This design was run with a modified .lib file in place of the original IHP SG13G2 PDK's. Gate delays, capacitances and power were changed (see the excerpt below), so these are not the results of the original IHP SG13G2. The PDK's .lef, .gds and wire RC files are unchanged.

$ cat src/rtl/neuron_accumulator.sv
// Sequential multiply-accumulate neuron front end.
// Accepts one (activation, weight) pair per input handshake, accumulates
// N_INPUTS full-precision products plus a bias, then holds the saturated
// Q(WIDTH-FRAC).FRAC weighted sum until the downstream stage consumes it.
//
// state | meaning
// ------+-----------------------------------------------------------------
// ACCUM | accepting pairs; in_ready=1, out_valid=0
// DONE  | result presented on out_sum/out_sat; in_ready=0, out_valid=1
module neuron_accumulator #(
    parameter int N_INPUTS = 8,
    parameter int WIDTH    = 32,
    parameter int FRAC     = 16
) (
    input  logic             clk,
    input  logic             rst_n,
    input  logic             in_valid,
    output logic             in_ready,
    input  logic [WIDTH-1:0] in_data,
    input  logic [WIDTH-1:0] in_weight,
    input  logic [WIDTH-1:0] bias,
    output logic             out_valid,
    input  logic             out_ready,
    output logic [WIDTH-1:0] out_sum,
    output logic             out_sat
);

    // Headroom of clog2(N)+2 bits above the product width means the sum of
    // N products plus a shifted bias can never wrap.
    localparam int ACC_W = 2*WIDTH + $clog2(N_INPUTS) + 2;
    localparam int CNT_W = (N_INPUTS > 1) ? $clog2(N_INPUTS) : 1;
    localparam logic [CNT_W-1:0] LAST_BEAT = CNT_W'(N_INPUTS - 1);

    localparam logic signed [ACC_W-1:0] SUM_MAX =
        {{(ACC_W-WIDTH+1){1'b0}}, {(WIDTH-1){1'b1}}};
    localparam logic signed [ACC_W-1:0] SUM_MIN =
        {{(ACC_W-WIDTH+1){1'b1}}, {(WIDTH-1){1'b0}}};

    typedef enum logic {
        ACCUM = 1'b0,
        DONE  = 1'b1
    } state_t;

    state_t                    state;
    logic [CNT_W-1:0]          count;
    logic signed [ACC_W-1:0]   acc;

    logic signed [2*WIDTH-1:0] data_ext;
    logic signed [2*WIDTH-1:0] weight_ext;
    logic signed [2*WIDTH-1:0] prod;
    logic signed [ACC_W-1:0]   prod_ext;
    logic signed [ACC_W-1:0]   bias_ext;
    logic signed [ACC_W-1:0]   acc_base;
    logic signed [ACC_W-1:0]   acc_next;
    logic signed [ACC_W-1:0]   sum_full;
    logic [WIDTH-1:0]          sum_next;
    logic                      sat_next;
    logic                      in_fire;
    logic                      last_beat;

    // Full-precision signed product; operands are sign-extended so the low
    // 2*WIDTH bits of the multiply are the exact two's-complement product.
    assign data_ext   = {{WIDTH{in_data[WIDTH-1]}}, in_data};
    assign weight_ext = {{WIDTH{in_weight[WIDTH-1]}}, in_weight};
    assign prod       = data_ext * weight_ext;
    assign prod_ext   = {{(ACC_W-2*WIDTH){prod[2*WIDTH-1]}}, prod};

    // Bias is aligned to the product's binary point (2*FRAC fractional bits).
    assign bias_ext   = {{(ACC_W-WIDTH){bias[WIDTH-1]}}, bias} <<< FRAC;

    // The first beat of a vector seeds from the bias, ignoring any stale acc.
    assign acc_base   = (count == '0) ? bias_ext : acc;
    assign acc_next   = acc_base + prod_ext;
    assign sum_full   = acc_next >>> FRAC;

    assign in_fire    = in_valid & in_ready;
    assign last_beat  = (count == LAST_BEAT);

    // Clamp the rescaled sum into the signed output range.
    always_comb begin
        sum_next = sum_full[WIDTH-1:0];
        sat_next = 1'b0;
        if (sum_full > SUM_MAX) begin
            sum_next = {1'b0, {(WIDTH-1){1'b1}}};
            sat_next = 1'b1;
        end else if (sum_full < SUM_MIN) begin
            sum_next = {1'b1, {(WIDTH-1){1'b0}}};
            sat_next = 1'b1;
        end
    end

    // Vector sequencing, accumulation and registered handshake outputs.
    always_ff @(posedge clk or negedge rst_n) begin
        if (!rst_n) begin
            state     <= ACCUM;
            count     <= '0;
            acc       <= '0;
            in_ready  <= 1'b1;
            out_valid <= 1'b0;
            out_sum   <= '0;
            out_sat   <= 1'b0;
        end else begin
            case (state)
                ACCUM: begin
                    if (in_fire) begin
                        acc <= acc_next;
                        if (last_beat) begin
                            count     <= '0;
                            out_sum   <= sum_next;
                            out_sat   <= sat_next;
                            state     <= DONE;
                            in_ready  <= 1'b0;
                            out_valid <= 1'b1;
                        end else begin
                            count <= count + 1'b1;
                        end
                    end
                end
                DONE: begin
                    // No bypass: a new pair is only taken the cycle after
                    // the result handshake.
                    if (out_ready) begin
                        acc       <= '0;
                        state     <= ACCUM;
                        in_ready  <= 1'b1;
                        out_valid <= 1'b0;
                    end
                end
                default: begin
                    state     <= ACCUM;
                    count     <= '0;
                    acc       <= '0;
                    in_ready  <= 1'b1;
                    out_valid <= 1'b0;
                end
            endcase
        end
    end

endmodule
$ cat config.mk
export PLATFORM = ihp-sg13g2
export DESIGN_NAME = neuron_accumulator
export DESIGN_NICKNAME = d
export VERILOG_FILES = /design/src/rtl/neuron_accumulator.sv
export SDC_FILE = /design/constraint.sdc
export NUM_CORES = 2
export LEC_CHECK = 0
export BUFFER_PORTS_ARGS = -buffer_cell sg13g2_buf_4
export CAP_MARGIN = 20
export CELL_PAD_IN_SITES_DETAIL_PLACEMENT = 1
export CELL_PAD_IN_SITES_GLOBAL_PLACEMENT = 2
export CORE_ASPECT_RATIO = 1.1
export CORE_MARGIN = 20
export CORE_UTILIZATION = 36
export DETAILED_ROUTE_END_ITERATION = 8
export LIB_FILES = /design/modified/sg13g2_stdcell_typ_1p20V_25C.lib
export PLACE_DENSITY_LB_ADDON = 0.1
export SYNTH_ARGS = -nofsm -noshare
export SYNTH_HDL_FRONTEND = slang
export SYNTH_SLANG_ARGS = --single-unit
export TNS_END_PERCENT = 100
$ cat constraint.sdc
create_clock -name clk -period 4.77 [get_ports clk]
set_input_delay 0 -clock clk [delete_from_list [all_inputs] [get_ports clk]]
set_output_delay 0 -clock clk [all_outputs]
set_load 0.03 [all_outputs]
$ cat ihp-sg13g2_excerpts/config.mk
# Excerpt of ihp-sg13g2/config.mk
# A value set with ?= is a default, which the design's own settings replace.
export DONT_USE_CELLS += \
sg13g2_lgcp_1 \
sg13g2_sighold \
sg13g2_slgcp_1 \
sg13g2_dfrbp_2
export CORE_MARGIN ?= 17.5
export PLACE_DENSITY ?= 0.65
export MIN_ROUTING_LAYER    ?= Metal2
export MAX_ROUTING_LAYER    ?= Metal5
$ cat ihp-sg13g2_excerpts/tech.lef
# Excerpt of ihp-sg13g2/lef/sg13g2_tech.lef
LAYER Metal2
  TYPE ROUTING ;
  DIRECTION VERTICAL ;
  PITCH 0.48 ;
  WIDTH 0.20 ;
END Metal2
LAYER Metal3
  TYPE ROUTING ;
  DIRECTION HORIZONTAL ;
  PITCH 0.42 ;
  WIDTH 0.20 ;
END Metal3
LAYER Metal4
  TYPE ROUTING ;
  DIRECTION VERTICAL ;
  PITCH 0.48 ;
  WIDTH 0.20 ;
END Metal4
LAYER Metal5
  TYPE ROUTING ;
  DIRECTION HORIZONTAL ;
  PITCH 0.42 ;
  WIDTH 0.20 ;
END Metal5
# Excerpt of ihp-sg13g2/lef/sg13g2_stdcell.lef
SITE CoreSite
  CLASS CORE ;
  SIZE 0.48 BY 3.78 ;
END CoreSite
$ cat ihp-sg13g2_excerpts/setRC.tcl
# Excerpt of ihp-sg13g2/setRC.tcl
# Resistance in kohm and capacitance in pF, per um of wire. Final timing uses extracted values instead.
set_layer_rc -layer Metal2 -resistance 2.53519E-03 -capacitance 1.69121E-04
set_layer_rc -layer Metal3 -resistance 1.54329E-03 -capacitance 1.82832E-04
set_layer_rc -layer Metal4 -resistance 6.31424E-04 -capacitance 1.66454E-04
set_layer_rc -layer Metal5 -resistance 6.84051E-04 -capacitance 8.57431E-05
set_wire_rc -signal -resistance 2.07259E-03 -capacitance 1.73072E-04
set_wire_rc -clock -resistance 2.48603E-03 -capacitance 1.44812E-04
$ cat ihp-sg13g2_excerpts/modified/cells.lib
/* modified .lib: these are not the original PDK's values */
/* An excerpt, not the whole library; the values are the modified ones that the flow read. Cells:
   for some kinds of gate, the type with the most instances after synthesis. Some cells of the worst
   setup path after layout are included. Delay tables are given for some arcs of that path, cut to
   the rows and columns near its slews and loads. Of an arc's conditions, only those that set its
   delay on the path are kept. Further tables are examples, with their first few index points only.
   Other cells, attributes and tables are omitted. */
/* /design/modified/sg13g2_stdcell_typ_1p20V_25C.lib (modified) */
library (sg13g2_stdcell_typ_1p20V_25C) {
  delay_model : table_lookup;
  capacitive_load_unit (1,pf);
  leakage_power_unit : "1pW";
  time_unit : "1ns";
  voltage_unit : "1V";
  nom_voltage : 1.2;
  power_lut_template (POWER_7x7ds1) {
    variable_1 : input_transition_time;
    variable_2 : total_output_net_capacitance;
  }
  lu_table_template (TIMING_DELAY_7x7ds1) {
    variable_1 : input_net_transition;
    variable_2 : total_output_net_capacitance;
  }
  cell (sg13g2_a21oi_1) {
    area : 9.072;
    cell_leakage_power : 73.2653;
    pin (Y) {
      direction : "output";
      function : "!((A1*A2)+B1)";
      max_capacitance : 0.3;
    }
    pin (A1) {
      direction : "input";
      capacitance : 0.00247141;
      rise_capacitance : 0.00244845;
      fall_capacitance : 0.00249437;
    }
    pin (A2) {
      direction : "input";
      capacitance : 0.00250058;
      rise_capacitance : 0.00253857;
      fall_capacitance : 0.00246259;
    }
    pin (B1) {
      direction : "input";
      capacitance : 0.0023602;
      rise_capacitance : 0.00241802;
      fall_capacitance : 0.00230239;
    }
  }
  cell (sg13g2_a22oi_1) {
    area : 10.8486;
    pin (Y) {
      direction : "output";
      function : "!((A1*A2)+(B1*B2))";
      max_capacitance : 0.3;
      timing () {
        related_pin : "B2";
        timing_sense : negative_unate;
        timing_type : combinational;
        when : "(A1 * !A2)";
        cell_rise (TIMING_DELAY_7x7ds1) {
          index_1 ("0.0186, 0.0966, 0.174");
          index_2 ("0.001, 0.0234");
          values ( \
            "0.0395902, 0.146847", \
            "0.0621418, 0.175489", \
            "0.0764641, 0.202799" \
          );
        }
      }
    }
    pin (A1) {
      direction : "input";
      capacitance : 0.00254496;
      rise_capacitance : 0.00252607;
      fall_capacitance : 0.00256385;
    }
    pin (A2) {
      direction : "input";
      capacitance : 0.00253847;
      rise_capacitance : 0.00258059;
      fall_capacitance : 0.00249635;
    }
    pin (B1) {
      direction : "input";
      capacitance : 0.00249105;
      rise_capacitance : 0.00260354;
      fall_capacitance : 0.00237857;
    }
    pin (B2) {
      direction : "input";
      capacitance : 0.00247262;
      rise_capacitance : 0.00252461;
      fall_capacitance : 0.00242064;
    }
  }
  cell (sg13g2_and2_1) {
    area : 9.072;
    cell_leakage_power : 111.464;
    pin (X) {
      direction : "output";
      function : "(A*B)";
      max_capacitance : 0.3;
      timing () {
        related_pin : "B";
        timing_sense : positive_unate;
        timing_type : combinational;
        cell_rise (TIMING_DELAY_7x7ds1) {
          index_1 ("0.0966, 0.174, 0.3294");
          index_2 ("0.001, 0.0234, 0.039");
          values ( \
            "0.103818, 0.174842, 0.219361", \
            "0.125317, 0.197564, 0.242141", \
            "0.156329, 0.23115, 0.275648" \
          );
        }
      }
    }
    pin (A) {
      direction : "input";
      capacitance : 0.00302565;
      rise_capacitance : 0.0030278;
      fall_capacitance : 0.00302348;
    }
    pin (B) {
      direction : "input";
      capacitance : 0.00301798;
      rise_capacitance : 0.0030815;
      fall_capacitance : 0.00295446;
    }
  }
  cell (sg13g2_buf_1) {
    area : 7.2576;
    cell_leakage_power : 51.849;
    pin (X) {
      direction : "output";
      function : "A";
      max_capacitance : 0.3;
      timing () {
        related_pin : "A";
        timing_sense : positive_unate;
        timing_type : combinational;
        cell_rise (TIMING_DELAY_7x7ds1) {
          index_1 ("0.0186, 0.0966, 0.174");
          index_2 ("0.001, 0.0234");
          values ( \
            "0.0402577, 0.0934052", \
            "0.0672092, 0.120875", \
            "0.0840683, 0.138331" \
          );
        }
      }
    }
    pin (A) {
      direction : "input";
      capacitance : 0.00251236;
      rise_capacitance : 0.00254493;
      fall_capacitance : 0.0024798;
    }
  }
  cell (sg13g2_dfrbpq_1) {
    area : 48.9888;
    cell_leakage_power : 342.046;
    pin (Q) {
      direction : "output";
      function : "IQ";
      max_capacitance : 0.3;
      timing () {
        related_pin : "CLK";
        timing_sense : non_unate;
        timing_type : rising_edge;
        cell_fall (TIMING_DELAY_7x7ds1) {
          index_1 ("0.0186, 0.0966, 0.174");
          index_2 ("0.001, 0.0234, 0.039");
          values ( \
            "0.158914, 0.215392, 0.251043", \
            "0.197651, 0.254259, 0.290051", \
            "0.223692, 0.28027, 0.316024" \
          );
        }
      }
    }
    pin (CLK) {
      direction : "input";
      capacitance : 0.0025758;
      rise_capacitance : 0.0027615;
      fall_capacitance : 0.00235916;
    }
    pin (D) {
      direction : "input";
      capacitance : 0.00132025;
      rise_capacitance : 0.00131086;
      fall_capacitance : 0.00132964;
    }
    pin (RESET_B) {
      direction : "input";
      capacitance : 0.00473059;
      rise_capacitance : 0.00473983;
      fall_capacitance : 0.00472289;
    }
    ff (IQ,IQN) {
      clear : "RESET_B'";
      clocked_on : "CLK";
      next_state : "D";
    }
  }
  cell (sg13g2_inv_1) {
    area : 5.4432;
    cell_leakage_power : 40.322;
    pin (Y) {
      direction : "output";
      function : "!(A)";
      max_capacitance : 0.3;
      timing () {
        related_pin : "A";
        timing_sense : negative_unate;
        timing_type : combinational;
        cell_rise (TIMING_DELAY_7x7ds1) {
          index_1 ("0.0186, 0.0966");
          index_2 ("0.001, 0.0234, 0.039");
          values ( \
            "0.0119275, 0.0492402, 0.0743195", \
            "0.0231034, 0.0738798, 0.0999584" \
          );
        }
      }
    }
    pin (A) {
      direction : "input";
      capacitance : 0.00289612;
      rise_capacitance : 0.00294839;
      fall_capacitance : 0.00284387;
    }
  }
  cell (sg13g2_mux2_1) {
    area : 18.144;
    cell_leakage_power : 120.706;
    pin (X) {
      direction : "output";
      function : "(!S*A0)+(S*A1)";
      max_capacitance : 0.3;
      timing () {
        related_pin : "A0";
        timing_sense : positive_unate;
        timing_type : combinational;
        cell_rise (TIMING_DELAY_7x7ds1) {
          index_1 ("0.0186, 0.0966");
          index_2 ("0.001, 0.0234");
          values ( \
            "0.0443246, 0.0839456", \
            "0.0642493, 0.104057" \
          );
        }
      }
    }
    pin (A0) {
      direction : "input";
      capacitance : 0.00233566;
      rise_capacitance : 0.00237133;
      fall_capacitance : 0.00229999;
    }
    pin (A1) {
      direction : "input";
      capacitance : 0.00242307;
      rise_capacitance : 0.0024586;
      fall_capacitance : 0.00238755;
    }
    pin (S) {
      direction : "input";
      capacitance : 0.00424226;
      rise_capacitance : 0.00428114;
      fall_capacitance : 0.00420339;
    }
  }
  cell (sg13g2_nand2_1) {
    area : 7.2576;
    cell_leakage_power : 56.8719;
    pin (Y) {
      direction : "output";
      function : "!(A*B)";
      max_capacitance : 0.3;
      internal_power () {
        related_pin : "B";
        rise_power (POWER_7x7ds1) {
          index_1 ("0.0186, 0.0966, 0.174");
          index_2 ("0.001, 0.0234");
          values ( \
            "0.00287722, 0.00309485", \
            "0.00265221, 0.00289405", \
            "0.00282381, 0.0028031" \
          );
        }
      }
    }
    pin (A) {
      direction : "input";
      capacitance : 0.0023376;
      rise_capacitance : 0.00237139;
      fall_capacitance : 0.00230382;
    }
    pin (B) {
      direction : "input";
      capacitance : 0.00241228;
      rise_capacitance : 0.00250778;
      fall_capacitance : 0.00231676;
    }
  }
  cell (sg13g2_nand4_1) {
    area : 10.8864;
    pin (Y) {
      direction : "output";
      function : "!(A*B*C*D)";
      max_capacitance : 0.3;
      timing () {
        related_pin : "D";
        timing_sense : negative_unate;
        timing_type : combinational;
        cell_fall (TIMING_DELAY_7x7ds1) {
          index_1 ("0.0186, 0.0966");
          index_2 ("0.001, 0.0234");
          values ( \
            "0.0539216, 0.169579", \
            "0.0707161, 0.18849" \
          );
        }
      }
    }
    pin (A) {
      direction : "input";
      capacitance : 0.00232553;
      rise_capacitance : 0.002351;
      fall_capacitance : 0.00230006;
    }
    pin (B) {
      direction : "input";
      capacitance : 0.00243838;
      rise_capacitance : 0.00251665;
      fall_capacitance : 0.00236009;
    }
    pin (C) {
      direction : "input";
      capacitance : 0.00245355;
      rise_capacitance : 0.00254212;
      fall_capacitance : 0.00236497;
    }
    pin (D) {
      direction : "input";
      capacitance : 0.00242947;
      rise_capacitance : 0.00252823;
      fall_capacitance : 0.00233071;
    }
  }
  cell (sg13g2_nor2_1) {
    area : 7.2576;
    cell_leakage_power : 46.4372;
    pin (Y) {
      direction : "output";
      function : "!(A+B)";
      max_capacitance : 0.3;
    }
    pin (A) {
      direction : "input";
      capacitance : 0.00310149;
      rise_capacitance : 0.00307242;
      fall_capacitance : 0.00313056;
    }
    pin (B) {
      direction : "input";
      capacitance : 0.00297744;
      rise_capacitance : 0.00305263;
      fall_capacitance : 0.00290225;
    }
  }
  cell (sg13g2_nor4_1) {
    area : 10.8864;
    pin (Y) {
      direction : "output";
      function : "!(A+B+C+D)";
      max_capacitance : 0.3;
      timing () {
        related_pin : "B";
        timing_sense : negative_unate;
        timing_type : combinational;
        cell_rise (TIMING_DELAY_7x7ds1) {
          index_1 ("0.0186, 0.0966");
          index_2 ("0.001, 0.0234");
          values ( \
            "0.0743519, 0.253137", \
            "0.0911435, 0.270752" \
          );
        }
      }
    }
    pin (A) {
      direction : "input";
      capacitance : 0.00304648;
      rise_capacitance : 0.00301145;
      fall_capacitance : 0.00308151;
    }
    pin (B) {
      direction : "input";
      capacitance : 0.00306306;
      rise_capacitance : 0.00305375;
      fall_capacitance : 0.00307236;
    }
    pin (C) {
      direction : "input";
      capacitance : 0.00303178;
      rise_capacitance : 0.00304589;
      fall_capacitance : 0.00301765;
    }
    pin (D) {
      direction : "input";
      capacitance : 0.00288924;
      rise_capacitance : 0.00298295;
      fall_capacitance : 0.00279554;
    }
  }
  cell (sg13g2_o21ai_1) {
    area : 9.072;
    cell_leakage_power : 70.9184;
    pin (Y) {
      direction : "output";
      function : "!((A1+A2)*B1)";
      max_capacitance : 0.3;
      timing () {
        related_pin : "A1";
        timing_sense : negative_unate;
        timing_type : combinational;
        cell_rise (TIMING_DELAY_7x7ds1) {
          index_1 ("0.0186, 0.0966, 0.174");
          index_2 ("0.001, 0.0234");
          values ( \
            "0.0441154, 0.147594", \
            "0.0629299, 0.168981", \
            "0.0751634, 0.187285" \
          );
        }
      }
      internal_power () {
        related_pin : "B1";
        rise_power (POWER_7x7ds1) {
          index_1 ("0.0186, 0.0966");
          index_2 ("0.001, 0.0234");
          values ( \
            "0.00252016, 0.0032844", \
            "0.00229194, 0.00293317" \
          );
        }
      }
    }
    pin (A1) {
      direction : "input";
      capacitance : 0.00276467;
      rise_capacitance : 0.00284063;
      fall_capacitance : 0.00268871;
    }
    pin (A2) {
      direction : "input";
      capacitance : 0.00273929;
      rise_capacitance : 0.00289258;
      fall_capacitance : 0.002586;
    }
    pin (B1) {
      direction : "input";
      capacitance : 0.0026319;
      rise_capacitance : 0.00270569;
      fall_capacitance : 0.0025581;
    }
  }
  cell (sg13g2_or2_1) {
    area : 9.072;
    cell_leakage_power : 95.3628;
    pin (X) {
      direction : "output";
      function : "(A+B)";
      max_capacitance : 0.3;
    }
    pin (A) {
      direction : "input";
      capacitance : 0.00239469;
      rise_capacitance : 0.00238552;
      fall_capacitance : 0.00240384;
    }
    pin (B) {
      direction : "input";
      capacitance : 0.00222821;
      rise_capacitance : 0.00227849;
      fall_capacitance : 0.00217791;
    }
  }
  cell (sg13g2_or3_2) {
    area : 14.5152;
    pin (X) {
      direction : "output";
      function : "(A+B+C)";
      max_capacitance : 0.6;
      timing () {
        related_pin : "A";
        timing_sense : positive_unate;
        timing_type : combinational;
        cell_fall (TIMING_DELAY_7x7ds1) {
          index_1 ("0.0186, 0.0966");
          index_2 ("0.001, 0.0468");
          values ( \
            "0.0935805, 0.144382", \
            "0.108854, 0.159987" \
          );
        }
      }
    }
    pin (A) {
      direction : "input";
      capacitance : 0.00250812;
      rise_capacitance : 0.00251616;
      fall_capacitance : 0.00250007;
    }
    pin (B) {
      direction : "input";
      capacitance : 0.00244589;
      rise_capacitance : 0.00247964;
      fall_capacitance : 0.00241215;
    }
    pin (C) {
      direction : "input";
      capacitance : 0.00232481;
      rise_capacitance : 0.00242015;
      fall_capacitance : 0.00222947;
    }
  }
  cell (sg13g2_xnor2_1) {
    area : 14.5152;
    cell_leakage_power : 95.4358;
    pin (Y) {
      direction : "output";
      function : "!(A^B)";
      max_capacitance : 0.3;
      internal_power () {
        related_pin : "B";
        rise_power (POWER_7x7ds1) {
          index_1 ("0.0186, 0.0966");
          index_2 ("0.001, 0.0234");
          values ( \
            "0.0100229, 0.00998122", \
            "0.00959801, 0.00979665" \
          );
        }
      }
    }
    pin (A) {
      direction : "input";
      capacitance : 0.00663371;
      rise_capacitance : 0.00667288;
      fall_capacitance : 0.00659455;
    }
    pin (B) {
      direction : "input";
      capacitance : 0.00600421;
      rise_capacitance : 0.00602934;
      fall_capacitance : 0.00597907;
    }
  }
  cell (sg13g2_xor2_1) {
    area : 14.5152;
    pin (X) {
      direction : "output";
      function : "(A^B)";
      max_capacitance : 0.3;
      timing () {
        related_pin : "B";
        timing_sense : positive_unate;
        timing_type : combinational;
        when : "!A";
        cell_rise (TIMING_DELAY_7x7ds1) {
          index_1 ("0.0186, 0.0966");
          index_2 ("0.001, 0.0234, 0.039");
          values ( \
            "0.0778532, 0.211481, 0.303906", \
            "0.110423, 0.246309, 0.339517" \
          );
        }
      }
    }
    pin (A) {
      direction : "input";
      capacitance : 0.00677942;
      rise_capacitance : 0.00686011;
      fall_capacitance : 0.00669872;
    }
    pin (B) {
      direction : "input";
      capacitance : 0.00606002;
      rise_capacitance : 0.00615579;
      fall_capacitance : 0.00596425;
    }
  }
}
(results with the modified .lib)
# Yosys cells after proc, flatten, opt, wreduce, memory -nomap -nowiden

Index checks and enable logic that the tools add are counted.

Word-level logic and storage cells: 44
Output and inout bits: 35
Register bits after elaboration: 108
Input port bits: 100

$mul: 1
$lt $le $gt $ge: 2
Add/subtract/negate cells: 2
Reductions and logical operators: 5
Muxes and demuxes: 21
Bitwise logic cells: 2
Equal/unequal tests: 4

Operators with widths:

| kind                                                                               | number |
|---|---|
| 69-bit 2-to-1 mux                                                                  | 3 |
| 69-bit case mux with 2 select lines                                                | 1 |
| 69-bit by 64-bit adder with 69-bit output                                          | 1 |
| 32-bit by 32-bit multiplier with 64-bit output                                     | 1 |
| 32-bit 2-to-1 mux                                                                  | 2 |
| 53-bit by 32-bit greater-than comparator with 1-bit output (second input constant) | 1 |
| 53-bit by 32-bit less-than comparator with 1-bit output (second input constant)    | 1 |
| 1-bit 2-to-1 mux                                                                   | 11 |
| 2-bit != test (second input constant)                                              | 3 |
| 1-bit case mux with 2 select lines                                                 | 3 |
| 3-bit AND reduction                                                                | 2 |
| 2-bit AND reduction                                                                | 2 |
| 3-bit by 1-bit adder with 3-bit output (second input constant)                     | 1 |
| 3-bit equality test (second input constant)                                        | 1 |
| 3-bit zero test                                                                    | 1 |
| 3-bit 2-to-1 mux                                                                   | 1 |
| 1-bit bitwise AND                                                                  | 1 |
| 1-bit inverter                                                                     | 1 |

# Depth between registers and ports, before layout

Depth after elaboration: 6
Gate-level depth with buffers: 55
Gate-level depth less buffers: 35

# Worst setup path before layout

OpenSTA, ideal clock, no wires.

Kind: flip-flop to flip-flop
From: register count[1]
To: register out_sum[22]
Arrival time: 4328 ps
Period minus slack after synthesis: 4455 ps
Setup time: 127 ps
Stages on the path, launching flop included: 45
Setup slack: 315 ps
Required time: 4643 ps
Path buffers: 10
Cells stage by stage: dfrbpq_1 > buf_1 > or3_1 > buf_2 > buf_4 > mux2_1 > buf_1 > nand2_1 > buf_1 > a21o_1 > a221oi_1 > xnor2_1 > xnor2_1 > xnor2_1 > xor2_1 > xor2_1 > xnor2_1 > xor2_1 > [9 not listed] > a21o_1 > o21ai_1 > a22oi_1 > o21ai_1 > buf_4 > nand2_1 > a21oi_2 > nor2_2 > o21ai_1 > a21oi_2 > xor2_1 > and4_1 > nand4_1 > nand2b_2 > buf_8 > buf_16 > a21o_1 > a22oi_1

Longest elaborated chain between the ends: 6

Ends and longest elaborated chain:

| element                                                 | line | source |
|---|---|---|
| start, declared                                         | 45   | `logic [CNT_W-1:0] count;` |
| start signal, assigned                                  | 115  | `count <= count + 1'b1;` |
| 3-bit zero test                                         | 72   | `assign acc_base = (count == '0) ? bias_ext : acc;` |
| 69-bit 2-to-1 mux                                       | 72   |  |
| 69-bit by 64-bit adder with 69-bit output               | 73   | `assign acc_next = acc_base + prod_ext;` |
| 53-bit by 32-bit less-than comparator with 1-bit output | 86   | `end else if (sum_full < SUM_MIN) begin` |
| 32-bit 2-to-1 mux                                       | 86   |  |
| 32-bit 2-to-1 mux                                       | 83   | `if (sum_full > SUM_MAX) begin` |
| end signal, assigned                                    | 109  | `out_sum <= sum_next;` |
| end, declared                                           | 24   | `output logic [WIDTH-1:0] out_sum,` |

Several ways; a longest one is shown, not always the timed one.
A chain may end at the register's enable or synchronous reset.

# Worst setup path in the final report

From: register count[0]
To: register out_sum[16]

The elaborated chain is that of the path after synthesis.

# Use of the excerpt's cells after synthesis

Instances and area:

| cell type        | number | area (µm²) |
|---|---|---|
| nand2_1          | 1723   | 12504.8 |
| xnor2_1          | 1712   | 24850.0 |
| o21ai_1          | 1365   | 12383.3 |
| buf_1            | 1329   | 9645.4 |
| a21oi_1          | 794    | 7203.2 |
| nor2_1           | 730    | 5298.0 |
| xor2_1           | 572    | 8302.7 |
| a22oi_1          | 425    | 4610.7 |
| nand4_1          | 324    | 3527.2 |
| and2_1           | 265    | 2404.1 |
| inv_1            | 263    | 1431.6 |
| or2_1            | 209    | 1896.0 |
| mux2_1           | 109    | 1977.7 |
| dfrbpq_1         | 108    | 5290.8 |
| nor4_1           | 45     | 489.9 |
| other types (22) | 2299   | 25984.0 |
| total            | 12272  | 127799.3 |

# Worst setup path after layout, arc by arc

Loads are pin plus wire capacitance. Wire resistance can move a delay away from a plain table lookup.

Kind: flip-flop to flip-flop
Launch clock arrival: 0.1848 ns

Arc by arc:

| cell type       | arc      | edges        | input wire delay (ns) | input slew (ns) | fanout | output load (pF) | cell delay (ns) | arrival at the output (ns) |
|---|---|---|---|---|---|---|---|---|
| dfrbpq_1        | CLK -> Q | rise -> fall | 0.0000                | 0.0214          | 2      | 0.0080           | 0.1778          | 0.3627 |
| or3_2           | A -> X   | fall -> fall | 0.0000                | 0.0344          | 5      | 0.0421           | 0.1414          | 0.5041 |
| nand2_2         | B -> Y   | fall -> rise | 0.0012                | 0.0604          | 2      | 0.0244           | 0.0493          | 0.5547 |
| xnor2_1         | B -> Y   | rise -> rise | 0.0008                | 0.0436          | 1      | 0.0077           | 0.1025          | 0.6580 |
| xnor2_1         | B -> Y   | rise -> rise | 0.0000                | 0.0992          | 1      | 0.0106           | 0.1420          | 0.8000 |
| xnor2_1         | A -> Y   | rise -> rise | 0.0001                | 0.1292          | 2      | 0.0131           | 0.1716          | 0.9718 |
| xor2_1          | A -> X   | rise -> rise | 0.0002                | 0.1467          | 2      | 0.0097           | 0.1834          | 1.1554 |
| buf_1           | A -> X   | rise -> rise | 0.0001                | 0.1165          | 1      | 0.0088           | 0.0904          | 1.2458 |
| xor2_1          | B -> X   | rise -> rise | 0.0001                | 0.0383          | 1      | 0.0076           | 0.1254          | 1.3713 |
| xnor2_1         | B -> Y   | rise -> rise | 0.0000                | 0.0946          | 1      | 0.0095           | 0.1331          | 1.5044 |
| buf_2           | A -> X   | rise -> rise | 0.0002                | 0.1178          | 3      | 0.0152           | 0.0991          | 1.6036 |
| xor2_1          | A -> X   | rise -> rise | 0.0001                | 0.0361          | 1      | 0.0074           | 0.1227          | 1.7265 |
| [18 not listed] | n/a      | n/a          | n/a                   | n/a             | n/a    | n/a              | n/a             | n/a |
| a21oi_2         | A1 -> Y  | fall -> rise | 0.0001                | 0.0282          | 2      | 0.0107           | 0.0605          | 3.9361 |
| xnor2_1         | B -> Y   | rise -> rise | 0.0000                | 0.0560          | 2      | 0.0203           | 0.1852          | 4.1213 |
| and2_1          | B -> X   | rise -> rise | 0.0005                | 0.1997          | 1      | 0.0035           | 0.1387          | 4.2605 |
| nand4_1         | D -> Y   | rise -> fall | 0.0000                | 0.0330          | 1      | 0.0074           | 0.0902          | 4.3508 |
| nor4_1          | B -> Y   | fall -> rise | 0.0001                | 0.0792          | 1      | 0.0043           | 0.1139          | 4.4648 |
| and4_1          | B -> X   | rise -> rise | 0.0000                | 0.0913          | 1      | 0.0045           | 0.1713          | 4.6362 |
| nand4_1         | D -> Y   | rise -> fall | 0.0000                | 0.0449          | 1      | 0.0049           | 0.0800          | 4.7161 |
| nand2b_2        | A_N -> Y | fall -> fall | 0.0000                | 0.0654          | 2      | 0.0226           | 0.1013          | 4.8175 |
| buf_8           | A -> X   | fall -> fall | 0.0005                | 0.0516          | 6      | 0.0467           | 0.0762          | 4.8942 |
| buf_8           | A -> X   | fall -> fall | 0.0020                | 0.0268          | 8      | 0.0286           | 0.0620          | 4.9582 |
| a21o_1          | A2 -> X  | fall -> fall | 0.0004                | 0.0210          | 1      | 0.0066           | 0.0952          | 5.0537 |
| a22oi_1         | B2 -> Y  | fall -> rise | 0.0001                | 0.0302          | 1      | 0.0048           | 0.0614          | 5.1152 |

Arrival time: 5.1152 ns
Required time: 4.8191 ns
Setup slack: -0.2961 ns

(results with the modified .lib)
==> flow_metrics.env <==
export IMPL_die_y_um=665
export IMPL_min_path_type="in -> reg"
export IMPL_finalCritPeriodShare_pct=106
export IMPL_rr_worst_depth=41
export IMPL_grt_pass1_wl_mm=639
export IMPL_critPathSlowestCell="o21ai_1"
export IMPL_fmax_ghz=0.197
export IMPL_end_kind="register"
export IMPL_multi_input_area_um2=105000
export IMPL_nNetsFinal=14500
export IMPL_ys_seq_area_share_pct=4.14
export IMPL_crit_path_start_kind="register"
export IMPL_synthesis_area_um2=128000
export IMPL_synth_comb_area_leader="simple AND/OR/NAND/NOR gates"
export IMPL_finalClockSkew_ns=0.0126
export IMPL_rr_startpoint="count[0]"
export IMPL_clk_latency_ns=0.19
export IMPL_routedWlPerCell_um=30.0
export IMPL_synth_compound_area_share_pct=24.3
export IMPL_htreeDepth=4
export IMPL_drv_fanout=1
export IMPL_drt_pass1_iterations=5
export IMPL_core_um2=352000
export IMPL_rrSetupSlack_ns=-0.30
export IMPL_max_cap_viol_count=0
export IMPL_vias=88100
export IMPL_synth_ff_type="dfrbpq_1"
export IMPL_slowest_delay_ns=0.26
export IMPL_relSlewSlack_pct=76.0
export IMPL_synth_xor_area_share_pct=25.9
export IMPL_routed_via_density=6.12
export IMPL_fin_crit_ns=5.07
export IMPL_grt_pass1_vias=88000
export IMPL_syn_to_final_growth_pct=15.7
export IMPL_avgSynthCellArea_um2=10.4
export IMPL_cts_buffers=17
export IMPL_io_buffer_count=134
export IMPL_n_tap_cell=0
export IMPL_fin_util_pct=42.0
export IMPL_ys_seq_elements=108
export IMPL_failed_checks="fanout limit, setup timing"
export IMPL_status="finished with violations"
export IMPL_antenna_found_initial=6
export IMPL_num_rows=164
export IMPL_grt_max_degree=17
export IMPL_fill_cells=28400
export IMPL_yosys_top_cells_count="1723 x nand2_1, 1712 x xnor2_1, 1365 x o21ai_1"
export IMPL_cts_clk_slew_worst_paths_ns=0.02
export IMPL_cts_buffer_depth=2
export IMPL_grt_util_all_layers_pct=13.2
export IMPL_synth_warning_count=1
export IMPL_tns_ns=-8.58
export IMPL_hold_end="acc[1]"
export IMPL_crit_fanout=8
export IMPL_synth_mux_area_share_pct=1.55
export IMPL_synth_simple_area_share_pct=30.4
export IMPL_layout_cells_non_filler=14400
export IMPL_path_buf_inv=8
export IMPL_synth_nets=12400
export IMPL_drt_iter0_drc=4856
export IMPL_crit_start="count[0]"
export IMPL_ant_nets=0
export IMPL_place_inst=14100
export IMPL_layout_drive_gt1_share_pct=7.72
export IMPL_synth_area_leaders="xnor2_1 19%, nand2_1 9.8%, o21ai_1 9.7%"
export IMPL_syn_instance_count=12300
export IMPL_setup_viol=32
export IMPL_worstHoldPathCells=5
export IMPL_root_buffer="buf_16"
export IMPL_die_x_um=608
export IMPL_slew_violations=0
export IMPL_cpMostUsedCell="xnor2_1"
export IMPL_io_pins=135
export IMPL_cp_arrival_ns=5.12
export IMPL_synth_distinct_cells=37
export IMPL_worst_ep_required_time_ns=4.82
export IMPL_rsz0062_at_grt="true"
export IMPL_cpLargestDelayFamily="XOR/XNOR gates"
export IMPL_drc=0
export IMPL_tightest_slew_ns=0.602
export IMPL_cts_tree="done"
export IMPL_reg2reg_to="out_sum[16]"
export IMPL_overflow=0
export IMPL_fin_ws_ns=-0.296
export IMPL_path_class="reg -> reg"
export IMPL_start_util_pct=36.3
export IMPL_regArea_um2=5290
export IMPL_totalWireLength_mm=431
export IMPL_dp_hpwl_mm=383
export IMPL_clock_sinks=108
export IMPL_synth_top_area_share_pct=19.4
export IMPL_gp_congestion=0.528
export IMPL_yosysMostFrequentCell="nand2_1"
export IMPL_hp_start="in_weight[0]"
export IMPL_die_area_um2=404000
export IMPL_yosysTopAreaCell="xnor2_1"
export IMPL_hold_viol_final=0
export IMPL_whs_ns=0.148
-- cells by family (layout without fill, tap and decap cells) --
family | after synthesis | in the layout
and+or+nand+nor | 4555 | 4555
AOI/OAI and AO/OA | 3105 | 3105
xor gates and xnor gates | 2284 | 2284
buffers and inverters | 2111 | 4225
muxes | 109 | 109
DFF | 108 | 108
other | 0 | 4
-- worst register-to-register path: cells and delay by family, from the launching register on --
kind,cells,stage delay [ns]
AO/OA/AOI/OAI,9,0.99
XOR/XNOR,11,1.58
buffers and inverters,8,0.78
flip-flops,1,0.18
AND/OR/NAND/NOR,13,1.38
-- layout by cell type (no fill, tap or decap), drive strengths merged, types with 212 or more instances in the layout --
master and instances:
nand2 1724, inv 267, nor3 212, a21oi 800, a22oi 425, nand4 324, nor2 731, xor2 572
nand2b 257, and2 265, buf 3955, a21o 387, nand3 328, o21ai 1365, xnor2 1712
-- through the flow --
stage	cell area [um2]	setup slack (ns)
after floorplan	128000	0.315
after global placement	145000	-0.698
after detailed placement	145000	-0.760
after CTS	147000	-0.381
after global routing	148000	-0.866
final	148000	-0.296
-- registers in the layout (all words and copies together), names as in the netlist --
name	cells
out_sat	1
acc	69
out_valid	1
in_ready	1
count	3
state	1
out_sum	32
-- timing repair --
action,4_1_cts,5_1_grt
gates resized for setup,21,86
setup buffers,137,167
pin swaps,96,191
hold endpoints to repair,6,2
setup endpoints to repair,38,49
hold buffers,2,1
-- per-layer routing --
| metal | wire length, um | vias to the layer above | GRT usage (%) |
|---|---|---|---|
| Metal1 | - | 44900 | - |
| Metal2 | 221000 | 40900 | 31.7 |
| Metal3 | 190000 | 2293 | 21.3 |
| Metal4 | 19800 | 30 | 0.784 |
| Metal5 | 555 | - | 0 |
-- layout make-up --
| type | instances | share of cell area, % |
|---|---|---|
| clock buffer | 17 | 0.521 |
| multi-input combinational | 10100 | 71.2 |
| antenna | 4 | 0.0147 |
| inverter | 263 | 0.968 |
| timing repair buffer | 3941 | 23.7 |
| clock inverter | 4 | 0.0147 |
| sequential | 108 | 3.58 |
-- worst max-delay path by stage --
stage               depth (start not counted)           to  slack [ns]
global route                               45   out_sum[5]       -0.87
global placement                           46  out_sum[12]       -0.70
floorplan                                  44  out_sum[22]        0.31
detailed placement                         43  out_sum[16]       -0.76
CTS                                        43   out_sum[3]       -0.38
finish                                     41  out_sum[16]       -0.30
Power is left out: the tool's default activity adds up to more than one toggle a clock period on the data nets, which glitch-free logic cannot reach.
